[src/rtl/lpddr2_mem_arbiter.sv]
// Serializes the CPU fetch port and load/store port into single-word LPDDR2 controller requests.
// Define IFETCH_BUFFER_EN to add a one-entry fetch buffer that short-circuits repeated fetches.
module lpddr2_mem_arbiter #(
    parameter int ADDR_W = 27,
    parameter int DATA_W = 32
) (
    input  logic              iCLK,
    input  logic              iRST_n,
    input  logic              if_req,
    input  logic [ADDR_W-1:0] if_addr,
    output logic [DATA_W-1:0] if_rdata,
    output logic              if_ack,
    input  logic              d_rd,
    input  logic              d_wr,
    input  logic [ADDR_W-1:0] d_addr,
    input  logic [DATA_W-1:0] d_wdata,
    output logic [DATA_W-1:0] d_rdata,
    output logic              d_ack,
    output logic              mem_read_req,
    output logic              mem_write_req,
    output logic [ADDR_W-1:0] mem_addr,
    output logic [DATA_W-1:0] mem_wdata,
    input  logic [DATA_W-1:0] mem_rdata,
    input  logic [3:0]        mem_state,
    output logic              busy
);
    localparam logic [3:0] MEM_IDLE = 4'd1;

    typedef enum logic [2:0] {
        ST_WAIT_INIT,
        ST_IDLE,
        ST_ISSUE,
        ST_WAIT,
        ST_DONE
    } state_t;

    state_t            state_q, state_d;
    logic              gnt_data_q, gnt_data_d;
    logic              xfer_rd_q, xfer_rd_d;
    logic              rd_req_q, rd_req_d;
    logic              wr_req_q, wr_req_d;
    logic [ADDR_W-1:0] addr_q, addr_d;
    logic [DATA_W-1:0] wdata_q, wdata_d;
    logic [DATA_W-1:0] if_rdata_q, if_rdata_d;
    logic [DATA_W-1:0] d_rdata_q, d_rdata_d;
    logic              if_ack_q, if_ack_d;
    logic              d_ack_q, d_ack_d;
    logic              busy_q, busy_d;
    logic              fetch_hit;
    logic [DATA_W-1:0] fetch_buf_data;
    logic              mem_done;

    assign mem_done = (state_q == ST_WAIT) && (mem_state == MEM_IDLE);

`ifdef IFETCH_BUFFER_EN
    logic [ADDR_W-1:0] buf_tag_q, buf_tag_d;
    logic [DATA_W-1:0] buf_data_q, buf_data_d;
    logic              buf_vld_q, buf_vld_d;

    // Refill on every completed fetch; a store to the buffered word invalidates it.
    always_comb begin
        buf_tag_d  = buf_tag_q;
        buf_data_d = buf_data_q;
        buf_vld_d  = buf_vld_q;
        if (mem_done) begin
            if (!gnt_data_q) begin
                buf_tag_d  = addr_q;
                buf_data_d = mem_rdata;
                buf_vld_d  = 1'b1;
            end else if (!xfer_rd_q && (addr_q == buf_tag_q)) begin
                buf_vld_d  = 1'b0;
            end
        end
    end

    always_ff @(posedge iCLK or negedge iRST_n) begin
        if (!iRST_n) begin
            buf_tag_q  <= '0;
            buf_data_q <= '0;
            buf_vld_q  <= 1'b0;
        end else begin
            buf_tag_q  <= buf_tag_d;
            buf_data_q <= buf_data_d;
            buf_vld_q  <= buf_vld_d;
        end
    end

    assign fetch_hit      = buf_vld_q && (if_addr == buf_tag_q);
    assign fetch_buf_data = buf_data_q;
`else
    assign fetch_hit      = 1'b0;
    assign fetch_buf_data = '0;
`endif

    always_comb begin
        state_d    = state_q;
        gnt_data_d = gnt_data_q;
        xfer_rd_d  = xfer_rd_q;
        rd_req_d   = rd_req_q;
        wr_req_d   = wr_req_q;
        addr_d     = addr_q;
        wdata_d    = wdata_q;
        if_rdata_d = if_rdata_q;
        d_rdata_d  = d_rdata_q;
        if_ack_d   = 1'b0;
        d_ack_d    = 1'b0;
        case (state_q)
            ST_WAIT_INIT: if (mem_state == MEM_IDLE) state_d = ST_IDLE;
            ST_IDLE: begin
                if (d_rd || d_wr) begin
                    addr_d     = d_addr;
                    wdata_d    = d_wdata;
                    rd_req_d   = d_rd;
                    wr_req_d   = !d_rd;
                    xfer_rd_d  = d_rd;
                    gnt_data_d = 1'b1;
                    state_d    = ST_ISSUE;
                end else if (if_req) begin
                    if (fetch_hit) begin
                        if_rdata_d = fetch_buf_data;
                        if_ack_d   = 1'b1;
                        state_d    = ST_DONE;
                    end else begin
                        addr_d     = if_addr;
                        rd_req_d   = 1'b1;
                        xfer_rd_d  = 1'b1;
                        gnt_data_d = 1'b0;
                        state_d    = ST_ISSUE;
                    end
                end
            end
            // Drop the strobe as soon as the controller has left IDLE so it cannot re-issue.
            ST_ISSUE: begin
                if (mem_state != MEM_IDLE) begin
                    rd_req_d = 1'b0;
                    wr_req_d = 1'b0;
                    state_d  = ST_WAIT;
                end
            end
            ST_WAIT: begin
                if (mem_state == MEM_IDLE) begin
                    if (xfer_rd_q && gnt_data_q)  d_rdata_d  = mem_rdata;
                    if (xfer_rd_q && !gnt_data_q) if_rdata_d = mem_rdata;
                    if_ack_d = !gnt_data_q;
                    d_ack_d  = gnt_data_q;
                    state_d  = ST_DONE;
                end
            end
            ST_DONE: state_d = ST_IDLE;
            default: state_d = ST_WAIT_INIT;
        endcase
        busy_d = (state_d != ST_IDLE);
    end

    always_ff @(posedge iCLK or negedge iRST_n) begin
        if (!iRST_n) begin
            state_q    <= ST_WAIT_INIT;
            gnt_data_q <= 1'b0;
            xfer_rd_q  <= 1'b0;
            rd_req_q   <= 1'b0;
            wr_req_q   <= 1'b0;
            addr_q     <= '0;
            wdata_q    <= '0;
            if_rdata_q <= '0;
            d_rdata_q  <= '0;
            if_ack_q   <= 1'b0;
            d_ack_q    <= 1'b0;
            busy_q     <= 1'b0;
        end else begin
            state_q    <= state_d;
            gnt_data_q <= gnt_data_d;
            xfer_rd_q  <= xfer_rd_d;
            rd_req_q   <= rd_req_d;
            wr_req_q   <= wr_req_d;
            addr_q     <= addr_d;
            wdata_q    <= wdata_d;
            if_rdata_q <= if_rdata_d;
            d_rdata_q  <= d_rdata_d;
            if_ack_q   <= if_ack_d;
            d_ack_q    <= d_ack_d;
            busy_q     <= busy_d;
        end
    end

    assign if_rdata      = if_rdata_q;
    assign if_ack        = if_ack_q;
    assign d_rdata       = d_rdata_q;
    assign d_ack         = d_ack_q;
    assign mem_read_req  = rd_req_q;
    assign mem_write_req = wr_req_q;
    assign mem_addr      = addr_q;
    assign mem_wdata     = wdata_q;
    assign busy          = busy_q;
endmodule

[config.mk]
export PLATFORM = ihp-sg13g2
export DESIGN_NAME = lpddr2_mem_arbiter
export DESIGN_NICKNAME = d
export VERILOG_FILES = /design/src/rtl/lpddr2_mem_arbiter.sv
export SDC_FILE = /design/constraint.sdc
export NUM_CORES = 1
export LEC_CHECK = 0
export ABC_AREA = 1
export BUFFER_PORTS_ARGS = -buffer_cell sg13g2_buf_4
export CORE_ASPECT_RATIO = 0.6
export CORE_UTILIZATION = 47
export CTS_BUF_LIST = sg13g2_buf_8
export CTS_CLUSTER_SIZE = 7
export DETAILED_ROUTE_END_ITERATION = 10
export PLACE_DENSITY = 0.8
export SLEW_MARGIN = 20
export SYNTH_ARGS = -nofsm -noshare
export SYNTH_HDL_FRONTEND = slang
export SYNTH_SLANG_ARGS = --single-unit
[constraint.sdc]
create_clock -name iCLK -period 1.4 [get_ports iCLK]
set_clock_uncertainty 0.1 [all_clocks]
set_input_delay 0.42 -clock iCLK [delete_from_list [all_inputs] [get_ports iCLK]]
set_output_delay 0.42 -clock iCLK [all_outputs]
set_load 0.01 [all_outputs]
==> qor.txt, run 1 <==
status = finished, violations left
failing checks = fanout limit
WL final = 27.98 mm
first drt pass iteration count = 4
All-Layer GR Usage = 0.1063
worst r2r src = state_q[0]
Register Area = 0.006516 mm^2
crit path max fanout = 8
total gr overflow = 0
Metal4 Wirelength = 512 um
Top FF cell, synth = dfrbpq_1
Hold-fix buffers, CTS = 0
max-fanout violation count = 1
wire per inst = 29.15 um
Critical path buffers and inverters = 2
post-synth top area share = 0.6145
Slowest Stage Delay on Critical Path = 0.22 ns
RSZ-0062 raised after global routing = false
row cnt = 30
first-pass GRT wire length = 42.67 mm
Die ar. = 0.03464 mm^2
synthesized area per cell = 18.22 um^2
Num Clock Sinks = 133
synth top area cells = dfrbpq_1 (61%), nand2_1 (11%), nand4_1 (6.6%)
Post-Syn Instances = 582
fin cells = 960
H-tree levels = 5
Initial Util = 0.4834
Power per Cell Area = 1031 mW/mm^2
Detail Route Antenna Nets = 0
Metal3 WL post-DR = 11.70 mm
layout cell share with drive strength beyond 1 = 0.3667
worst-margin pin slew = 0.2482 ns
GP Congestion = 0.5861
Top delay family on crit path = simple AND/OR/NAND/NOR gates
Worst-Skew Late Latency = 0.29 ns
clock root buffer = buf_8
VDD IR max = 24.84 mV
max-cap violations = 0
register area share after synthesis = 0.6145
NumNets Final = 1084
clock buffer count from CTS = 49
setup violators final = 0
Tmin final = 1.220 ns
DIE HEIGHT = 151.3 um
syn_nets = 709
PostCTS Resize Cnt = 0
dominant cell type by area after synthesis = dfrbpq_1
diodes inserted = 0
Final Hold Viols = 0
Core ar. = 0.02194 mm^2
Max Slew Vio Count = 0
deepest clock path buffer count = 3
Multi-input gate area = 0.003384 mm^2
largest net degree at the start of global routing = 17
post-DR vias/cell = 5.732
flop-to-flop setup slack = 0.18 ns
Clock transition at path regs = 0.02 ns
Critical-path top delay cell = dfrbpq_1
WL Metal2 = 15.77 mm
Final Power = 0.01674 W
filler instances = 907
CP Cell Sequence = nand3_1 > nor2_2 > nand3_1 > buf_4 > buf_4 > nand2_1 > nand2_1
vias in the first global route = 5678
Max Freq = 819.6 MHz
DRC errors left = 0
Detailed Route Iter0 Violations = 315
Die Wd = 228.9 um
Via Count = 5503
Setup crit start = state_q[0]
Final period util = 0.8715
P_leak = 523.2 nW
Setup CP Type = flop to flop
Layout area overhead = 53.13%
Data required, critical path = 1.47 ns
setup_tns = 0 ns
DP HPWL = 23.08 mm
Seq cells post-synth = 133
CTS tree = done
synthesized area = 0.01060 mm^2
Startpoint Class = flop
dpl cells = 906
arrival time worst endpoint = 1.29 ns
Yosys cell types = 18
initial antenna violation count = 0
worst min path class = flop to flop
critical path capture point type = flop
YS warnings = 1
Top Ports = 255
tap cells = 0
Slew Limit Headroom = 0.9010
IO Port Bufs = 254
min-delay src = mem_addr[12]
Post-CTS Setup Inserts = 0
==> tightest hold or removal path, cell delays in order, from the launching register on <==
cell	delay, ns
dfrbpq_1	0.17
nand2_1	0.04
o21ai_1	0.04
==> cell usage in the layout (no fill, tap or decap) <==
cell type	instances
nor2_2	1
nand2_2	1
dfrbpq_1	133
buf_2	16
inv_2	1
a21oi_1	28
nand2b_1	3
nor2_1	33
buf_8	69
nand2_1	163
buf_4	264
mux2_1	32
buf_1	70
nor3_1	4
inv_1	40
nand4_1	64
o21ai_1	31
nand3_1	7
==> final timing paths <==
check                                end  cells after the start
max                         if_rdata[27]                      7
min                         mem_addr[12]                      2
max reg2reg                 if_rdata[27]                      7
min reg2reg                 mem_addr[12]                      2
max in group asynchronous   mem_addr[19]                      3
min in group asynchronous  mem_wdata[14]                      2
==> per-stage QoR <==
| step | setup slack [ns] | cell area (um^2) | hold slack [ns] | utilization |
|---|---|---|---|---|
| after global routing | 0.05904 | 16240 | 0.1886 | 0.7402 |
| after floorplan | 0.08107 | 10600 | 0.1900 | - |
| after global placement | -0.01742 | 15050 | 0.1794 | 0.6859 |
| after CTS | 0.1722 | 16240 | 0.1905 | 0.7402 |
| after detailed placement | -0.07025 | 15050 | 0.1837 | 0.6863 |
| final | 0.1799 | 16240 | 0.1879 | 0.7402 |
==> power by group <==
part / switching, W / internal [W]
clock: 0.00123 / 0.00256
combinational: 0.00210 / 0.00265
sequential: 0.000701 / 0.00749
total: 0.00403 / 0.0127
==> cells in the mapped netlist (4+ instances only) <==
cell      instances
o21ai_1          31
nor2_1           33
buf_1            21
buf_4            10
inv_1            35
a21oi_1          28
nand4_1          64
mux2_1           32
dfrbpq_1        133
buf_2            10
nand3_1           7
nand2_1         163
nor3_1            4
buf_8             5
==> area by class of cell <==
type	count	share of cell area
clock buffer	49	0.07118
sequential	133	0.4013
multi-input combinational	367	0.2084
inverter	36	0.01218
timing repair buffer	370	0.3053
clock inverter	5	0.001676
==> cell families after synthesis <==
group,Yosys count,share of synthesized area
AOI/OAI and AO/OA,59,0.05048
buffers and inverters,82,0.06639
DFF,133,0.6145
muxes,32,0.05476
and+or+nand+nor,276,0.2139
==> flip-flops by register name, indices dropped and copies added (netlist names) <==
| signal | cells |
|---|---|
| state_q | 3 |
| xfer_rd_q | 1 |
| if_rdata | 32 |
| mem_wdata | 32 |
| gnt_data_q | 1 |
| mem_read_req | 1 |
| if_ack | 1 |
| d_rdata | 32 |
| busy | 1 |
| mem_write_req | 1 |
| d_ack | 1 |
| mem_addr | 27 |
==> metal layers <==
metal   up-vias  track usage  share of wire
Metal3      105       0.1599           0.42
Metal1     2815            -              -
Metal4        0    0.0006197          0.018
Metal5        -            0              0
Metal2     2583       0.2755           0.56
No activity file was read; power rests on OpenSTA's default activity.
==> run 2: changes to the inputs <==
--- a/config.mk
+++ b/config.mk
@@ -12,6 +12,7 @@
 export CTS_BUF_LIST = sg13g2_buf_8
 export CTS_CLUSTER_SIZE = 7
 export DETAILED_ROUTE_END_ITERATION = 10
+export MAX_ROUTING_LAYER = Metal4
 export PLACE_DENSITY = 0.8
 export SLEW_MARGIN = 20
 export SYNTH_ARGS = -nofsm -noshare
==> run 2 against run 1 <==
  * The flow still finishes with violations (fanout limit)
  * Sequential cell count unchanged
  * Worst hold slack about the same
  * Register-to-register slack about the same
  * First-iteration DRC count down 5.4%
  * Critical path type unchanged
  * Global-route usage up 4.0 points
==> qor.txt, run 2 (synthesis results as in run 1) <==
status = finished, violations left
failing checks = fanout limit
Metal3 WL post-DR = 11.60 mm
DP HPWL = 23.08 mm
setup violators final = 0
Top delay family on crit path = simple AND/OR/NAND/NOR gates
arrival time worst endpoint = 1.29 ns
All-Layer GR Usage = 0.1465
Design Area, Final = 0.01624 mm^2
diodes inserted = 0
first-pass GRT wire length = 42.80 mm
DIE HEIGHT = 151.3 um
Final Core Density = 0.7402
Detail Route Antenna Nets = 0
max-fanout violation count = 1
H-tree levels = 5
first drt pass iteration count = 4
IO Port Bufs = 254
Metal4 Wirelength = 508 um
Layout area overhead = 53.13%
tap cells = 0
Via Count = 5477
Setup CP Type = flop to flop
Hold Slack = 0.1878 ns
clock network power share = 0.226
Data required, critical path = 1.47 ns
DRC errors left = 0
most common cell after layout, fill and taps aside = buf_4
Top Ports = 255
Initial Util = 0.4834
worst-margin pin slew = 0.2384 ns
Die Wd = 228.9 um
Critical-path top delay cell = dfrbpq_1
Tmin final = 1.225 ns
max-cap violations = 0
Clock transition at path regs = 0.03 ns
Startpoint Class = flop
NumNets Final = 1084
Detailed Route Iter0 Violations = 298
CP Cell Sequence = nand3_1 > nor2_2 > nand3_1 > buf_4 > buf_1 > nand2_1 > nand2_1
Final period util = 0.8750
Critical path buffers and inverters = 2
P_leak = 523.2 nW
Hold-fix buffers, CTS = 0
Gate power share = 0.284
P_sw = 0.004030 W
Die ar. = 0.03464 mm^2
CTS tree = done
Max Freq = 816.4 MHz
WL final = 27.91 mm
worst min path class = flop to flop
wire per inst = 29.08 um
Power per Cell Area = 1031 mW/mm^2
crit path max fanout = 8
Final Hold Viols = 0
post-DR vias/cell = 5.705
Final Power = 0.01673 W
dpl cells = 906
Core ar. = 0.02194 mm^2
Post-CTS Setup Inserts = 0
Sequential Power Share = 0.490
clock root buffer = buf_8
Max Slew Vio Count = 0
Sw Ratio = 0.2408
critical path capture point type = flop
layout cell share with drive strength beyond 1 = 0.3667
deepest clock path buffer count = 3
Worst-Skew Late Latency = 0.29 ns
internal power = 0.01270 W
PostCTS Resize Cnt = 0
Slowest Stage Delay on Critical Path = 0.22 ns
clock buffer count from CTS = 49
row cnt = 30
VDD IR max = 24.82 mV
Slew Limit Headroom = 0.9049
fin cells = 960
largest net degree at the start of global routing = 17
vias in the first global route = 5711
placed cell area = 0.01505 mm^2
initial antenna violation count = 0
Num Clock Sinks = 133
total gr overflow = 0
GP Congestion = 0.7359
RSZ-0062 raised after global routing = false
commonest non-fill, non-tap cells in the layout = buf_4 (264), nand2_1 (163), dfrbpq_1 (133), buf_1 (70), buf_8 (69)
WL Metal2 = 15.80 mm
## run 2: path summary, 6_finish.rpt
| path | cells after the start | slack, ns | endpoint | startpoint |
|---|---|---|---|---|
| setup reg to reg | 7 | 0.18 | if_rdata[8] | state_q[0] |
| max in group asynchronous | 3 | 0.53 | mem_addr[19] | iRST_n |
| hold reg to reg | 2 | 0.19 | d_rdata[19] | d_rdata[19] |
| min in group asynchronous | 2 | 0.36 | mem_wdata[14] | iRST_n |
| setup / recovery | 7 | 0.18 | if_rdata[8] | state_q[0] |
| hold / removal | 2 | 0.19 | d_rdata[19] | d_rdata[19] |
## run 2: final cells by class
class	instances	area [um^2]
Multi-Input combinational cell	367	3384
Clock inverter	5	27.22
Inverter	36	197.8
Timing Repair Buffer	370	4957
Fill cell	907	5699
Clock buffer	49	1156
Sequential cell	133	6516
## run 2: power by group through the flow
stage               sequential [W]  combinational [W]  clock, W
CTS                        0.00822            0.00480   0.00381
floorplan                  0.00830            0.00156         0
detailed placement         0.00823            0.00477         0
finish                     0.00820            0.00475   0.00379
global placement           0.00819            0.00465         0
global route               0.00834            0.00515   0.00401
## run 2: metal layers
| layer | GRT usage | up-vias | part of all wire |
|---|---|---|---|
| Metal1 | - | 2819 | - |
| Metal2 | 0.2758 | 2553 | 0.57 |
| Metal3 | 0.1598 | 105 | 0.42 |
| Metal4 | 0.0006197 | 0 | 0.018 |
| Metal5 | - | - | 0 |
## run 2: worst reg2reg max path: cells and delay by family (launching register included)
kind | cells | stage delay (ns)
AND/OR/NAND/NOR | 5 | 0.54
buffers and inverters | 2 | 0.24
flip-flops | 1 | 0.22
## run 2: metrics by stage
step / TNS, ns / setup slack [ns]
finish: 0 / 0.1751
global route: 0 / 0.05950
CTS: 0 / 0.1722
detailed placement: -1.667 / -0.07025
global placement: -0.03582 / -0.01742
floorplan: 0 / 0.08107
==> run 3: changes to the inputs <==
--- a/config.mk
+++ b/config.mk
@@ -9,7 +9,6 @@
 export BUFFER_PORTS_ARGS = -buffer_cell sg13g2_buf_4
 export CORE_ASPECT_RATIO = 0.6
 export CORE_UTILIZATION = 47
-export CTS_BUF_LIST = sg13g2_buf_8
 export CTS_CLUSTER_SIZE = 7
 export DETAILED_ROUTE_END_ITERATION = 10
 export MAX_ROUTING_LAYER = Metal4
==> run 3 against run 2 <==
  * The flow still finishes with violations (fanout limit)
  * Combinational power hardly changed
  * Power up 5.8%
  * Count of clock-buffer cells in the layout unchanged
  * Final area is 2.1% higher
  * Register-to-register slack is essentially flat
  * Largest cell class unchanged
  * Largest power group unchanged
==> qor.txt, run 3 (synthesis results as in run 1) <==
Setup CP Type = flop to flop
layout cell share with drive strength beyond 1 = 0.3667
Critical Path Stages = 7
Critical path buffers and inverters = 2
setup_tns = 0 ns
Worst-Skew Late Latency = 0.35 ns
Metal4 Wirelength = 671 um
DRC errors left = 0
DIE HEIGHT = 151.3 um
post-DR vias/cell = 5.690
largest net degree at the start of global routing = 17
Max Slew Vio Count = 0
most common cell after layout, fill and taps aside = buf_4
first-pass GRT wire length = 43.34 mm
VDD IR max = 25.12 mV
initial antenna violation count = 0
Initial Util = 0.4834
CTS tree = done
crit path max fanout = 8
Max Freq = 821.5 MHz
wire per inst = 29.39 um
Tmin final = 1.217 ns
Die ar. = 0.03464 mm^2
Final WS setup = 0.1827 ns
clock buffer count from CTS = 49
GP Congestion = 0.7359
Detail Route Antenna Nets = 0
diodes inserted = 0
deepest clock path buffer count = 3
first drt pass iteration count = 4
NumNets Final = 1084
row cnt = 30
Detailed Route Iter0 Violations = 285
vias in the first global route = 5773
critical path capture point type = flop
Post-CTS Setup Inserts = 0
failing checks = fanout limit
max-fanout violation count = 1
CP Cell Sequence = nand3_1 > nor2_2 > nand3_1 > buf_4 > buf_4 > nand2_1 > nand2_1
Slowest Stage Delay on Critical Path = 0.22 ns
H-tree levels = 5
IO Port Bufs = 254
filler instances = 873
worst-margin pin slew = 0.2414 ns
Layout area overhead = 56.42%
arrival time worst endpoint = 1.36 ns
DP HPWL = 23.08 mm
Clock transition at path regs = 0.02 ns
WL Metal2 = 15.87 mm
clock root buffer = buf_8
Slew Limit Headroom = 0.9037
Hold-fix buffers, CTS = 0
max-cap violations = 0
tap cells = 0
Data required, critical path = 1.54 ns
Top Ports = 255
Core ar. = 0.02194 mm^2
Design Area, Final = 0.01659 mm^2
Final Hold Viols = 0
RSZ-0062 raised after global routing = false
Metal3 WL post-DR = 11.68 mm
placed cell area = 0.01505 mm^2
hold depth = 3
P_leak = 514.1 nW
Num Clock Sinks = 133
Startpoint Class = flop
worst min path class = primary input to flop
setup violators final = 0
Multi-input gate area = 0.003384 mm^2
Setup WS pre-CTS = -0.07025 ns
Final period util = 0.8695
Critical-path top delay cell = dfrbpq_1
commonest non-fill, non-tap cells in the layout = buf_4 (264), nand2_1 (163), dfrbpq_1 (133), buf_1 (70), nand4_1 (64)
Top delay family on crit path = simple AND/OR/NAND/NOR gates
WL final = 28.22 mm
Register Area = 0.006516 mm^2
total gr overflow = 0
PostCTS Resize Cnt = 0
worst reg2reg path depth = 7
status = finished, violations left
Die Wd = 228.9 um
Power per Cell Area = 1068 mW/mm^2
All-Layer GR Usage = 0.1487
Via Count = 5462
[run 3: changes by cell type in the layout (fill, tap and decap cells not counted)]
| cell | previous run | this run |
|---|---|---|
| buf_16 | 0 | 16 |
| buf_8 | 69 | 53 |
[run 3: stage by stage]
step / utilization / power (W) / instances / hold slack, ns
6_report: 0.7561 / 0.01771 / 960 / 0.1423
3_3_place_gp: 0.6859 / 0.01284 / 905 / 0.1794
3_5_place_dp: 0.6863 / 0.01300 / 906 / 0.1837
2_1_floorplan: - / 0.009854 / 582 / 0.1900
4_1_cts: 0.7561 / 0.01782 / 960 / 0.1210
5_1_grt: 0.7561 / 0.01850 / 960 / 0.1216
[run 3: worst paths after layout]
| kind | from | endpoint | slack, ns |
|---|---|---|---|
| worst max-delay path | state_q[0] | if_rdata[30] | 0.18 |
| worst min-delay path | mem_rdata[27] | d_rdata[27] | 0.14 |
| worst max register to register | state_q[0] | if_rdata[30] | 0.18 |
| worst min register to register | mem_addr[12] | mem_addr[12] | 0.19 |
| max in group asynchronous | iRST_n | mem_addr[19] | 0.60 |
| min in group asynchronous | iRST_n | mem_wdata[14] | 0.29 |
[run 3: worst register-to-register path, stage by stage, from the launching register on]
cell and delay, ns:
dfrbpq_1 0.22, nand3_1 0.15, nor2_2 0.14, nand3_1 0.15, buf_4 0.14, buf_4 0.10
nand2_1 0.05, nand2_1 0.05
[run 3: routing by layer]
metal   vias up  GRT usage  part of all wire
Metal5        -          -                 0
Metal4        0   0.002107             0.024
Metal3      113     0.1611              0.41
Metal2     2528     0.2797              0.56
Metal1     2821          -                 -
[run 3: cell type report]
cell class,instances,area share
multi-input cells,367,0.2040
repair buffers,370,0.2989
clock inverters,5,0.001641
flip-flops and latches,133,0.3928
inverters,36,0.01192
clock buffers,49,0.09069
[run 3: power breakdown]
part / internal (W) / switching [W]
Clock: 0.00339 / 0.00136
Combinational: 0.00265 / 0.00211
Sequential: 0.00749 / 0.000705
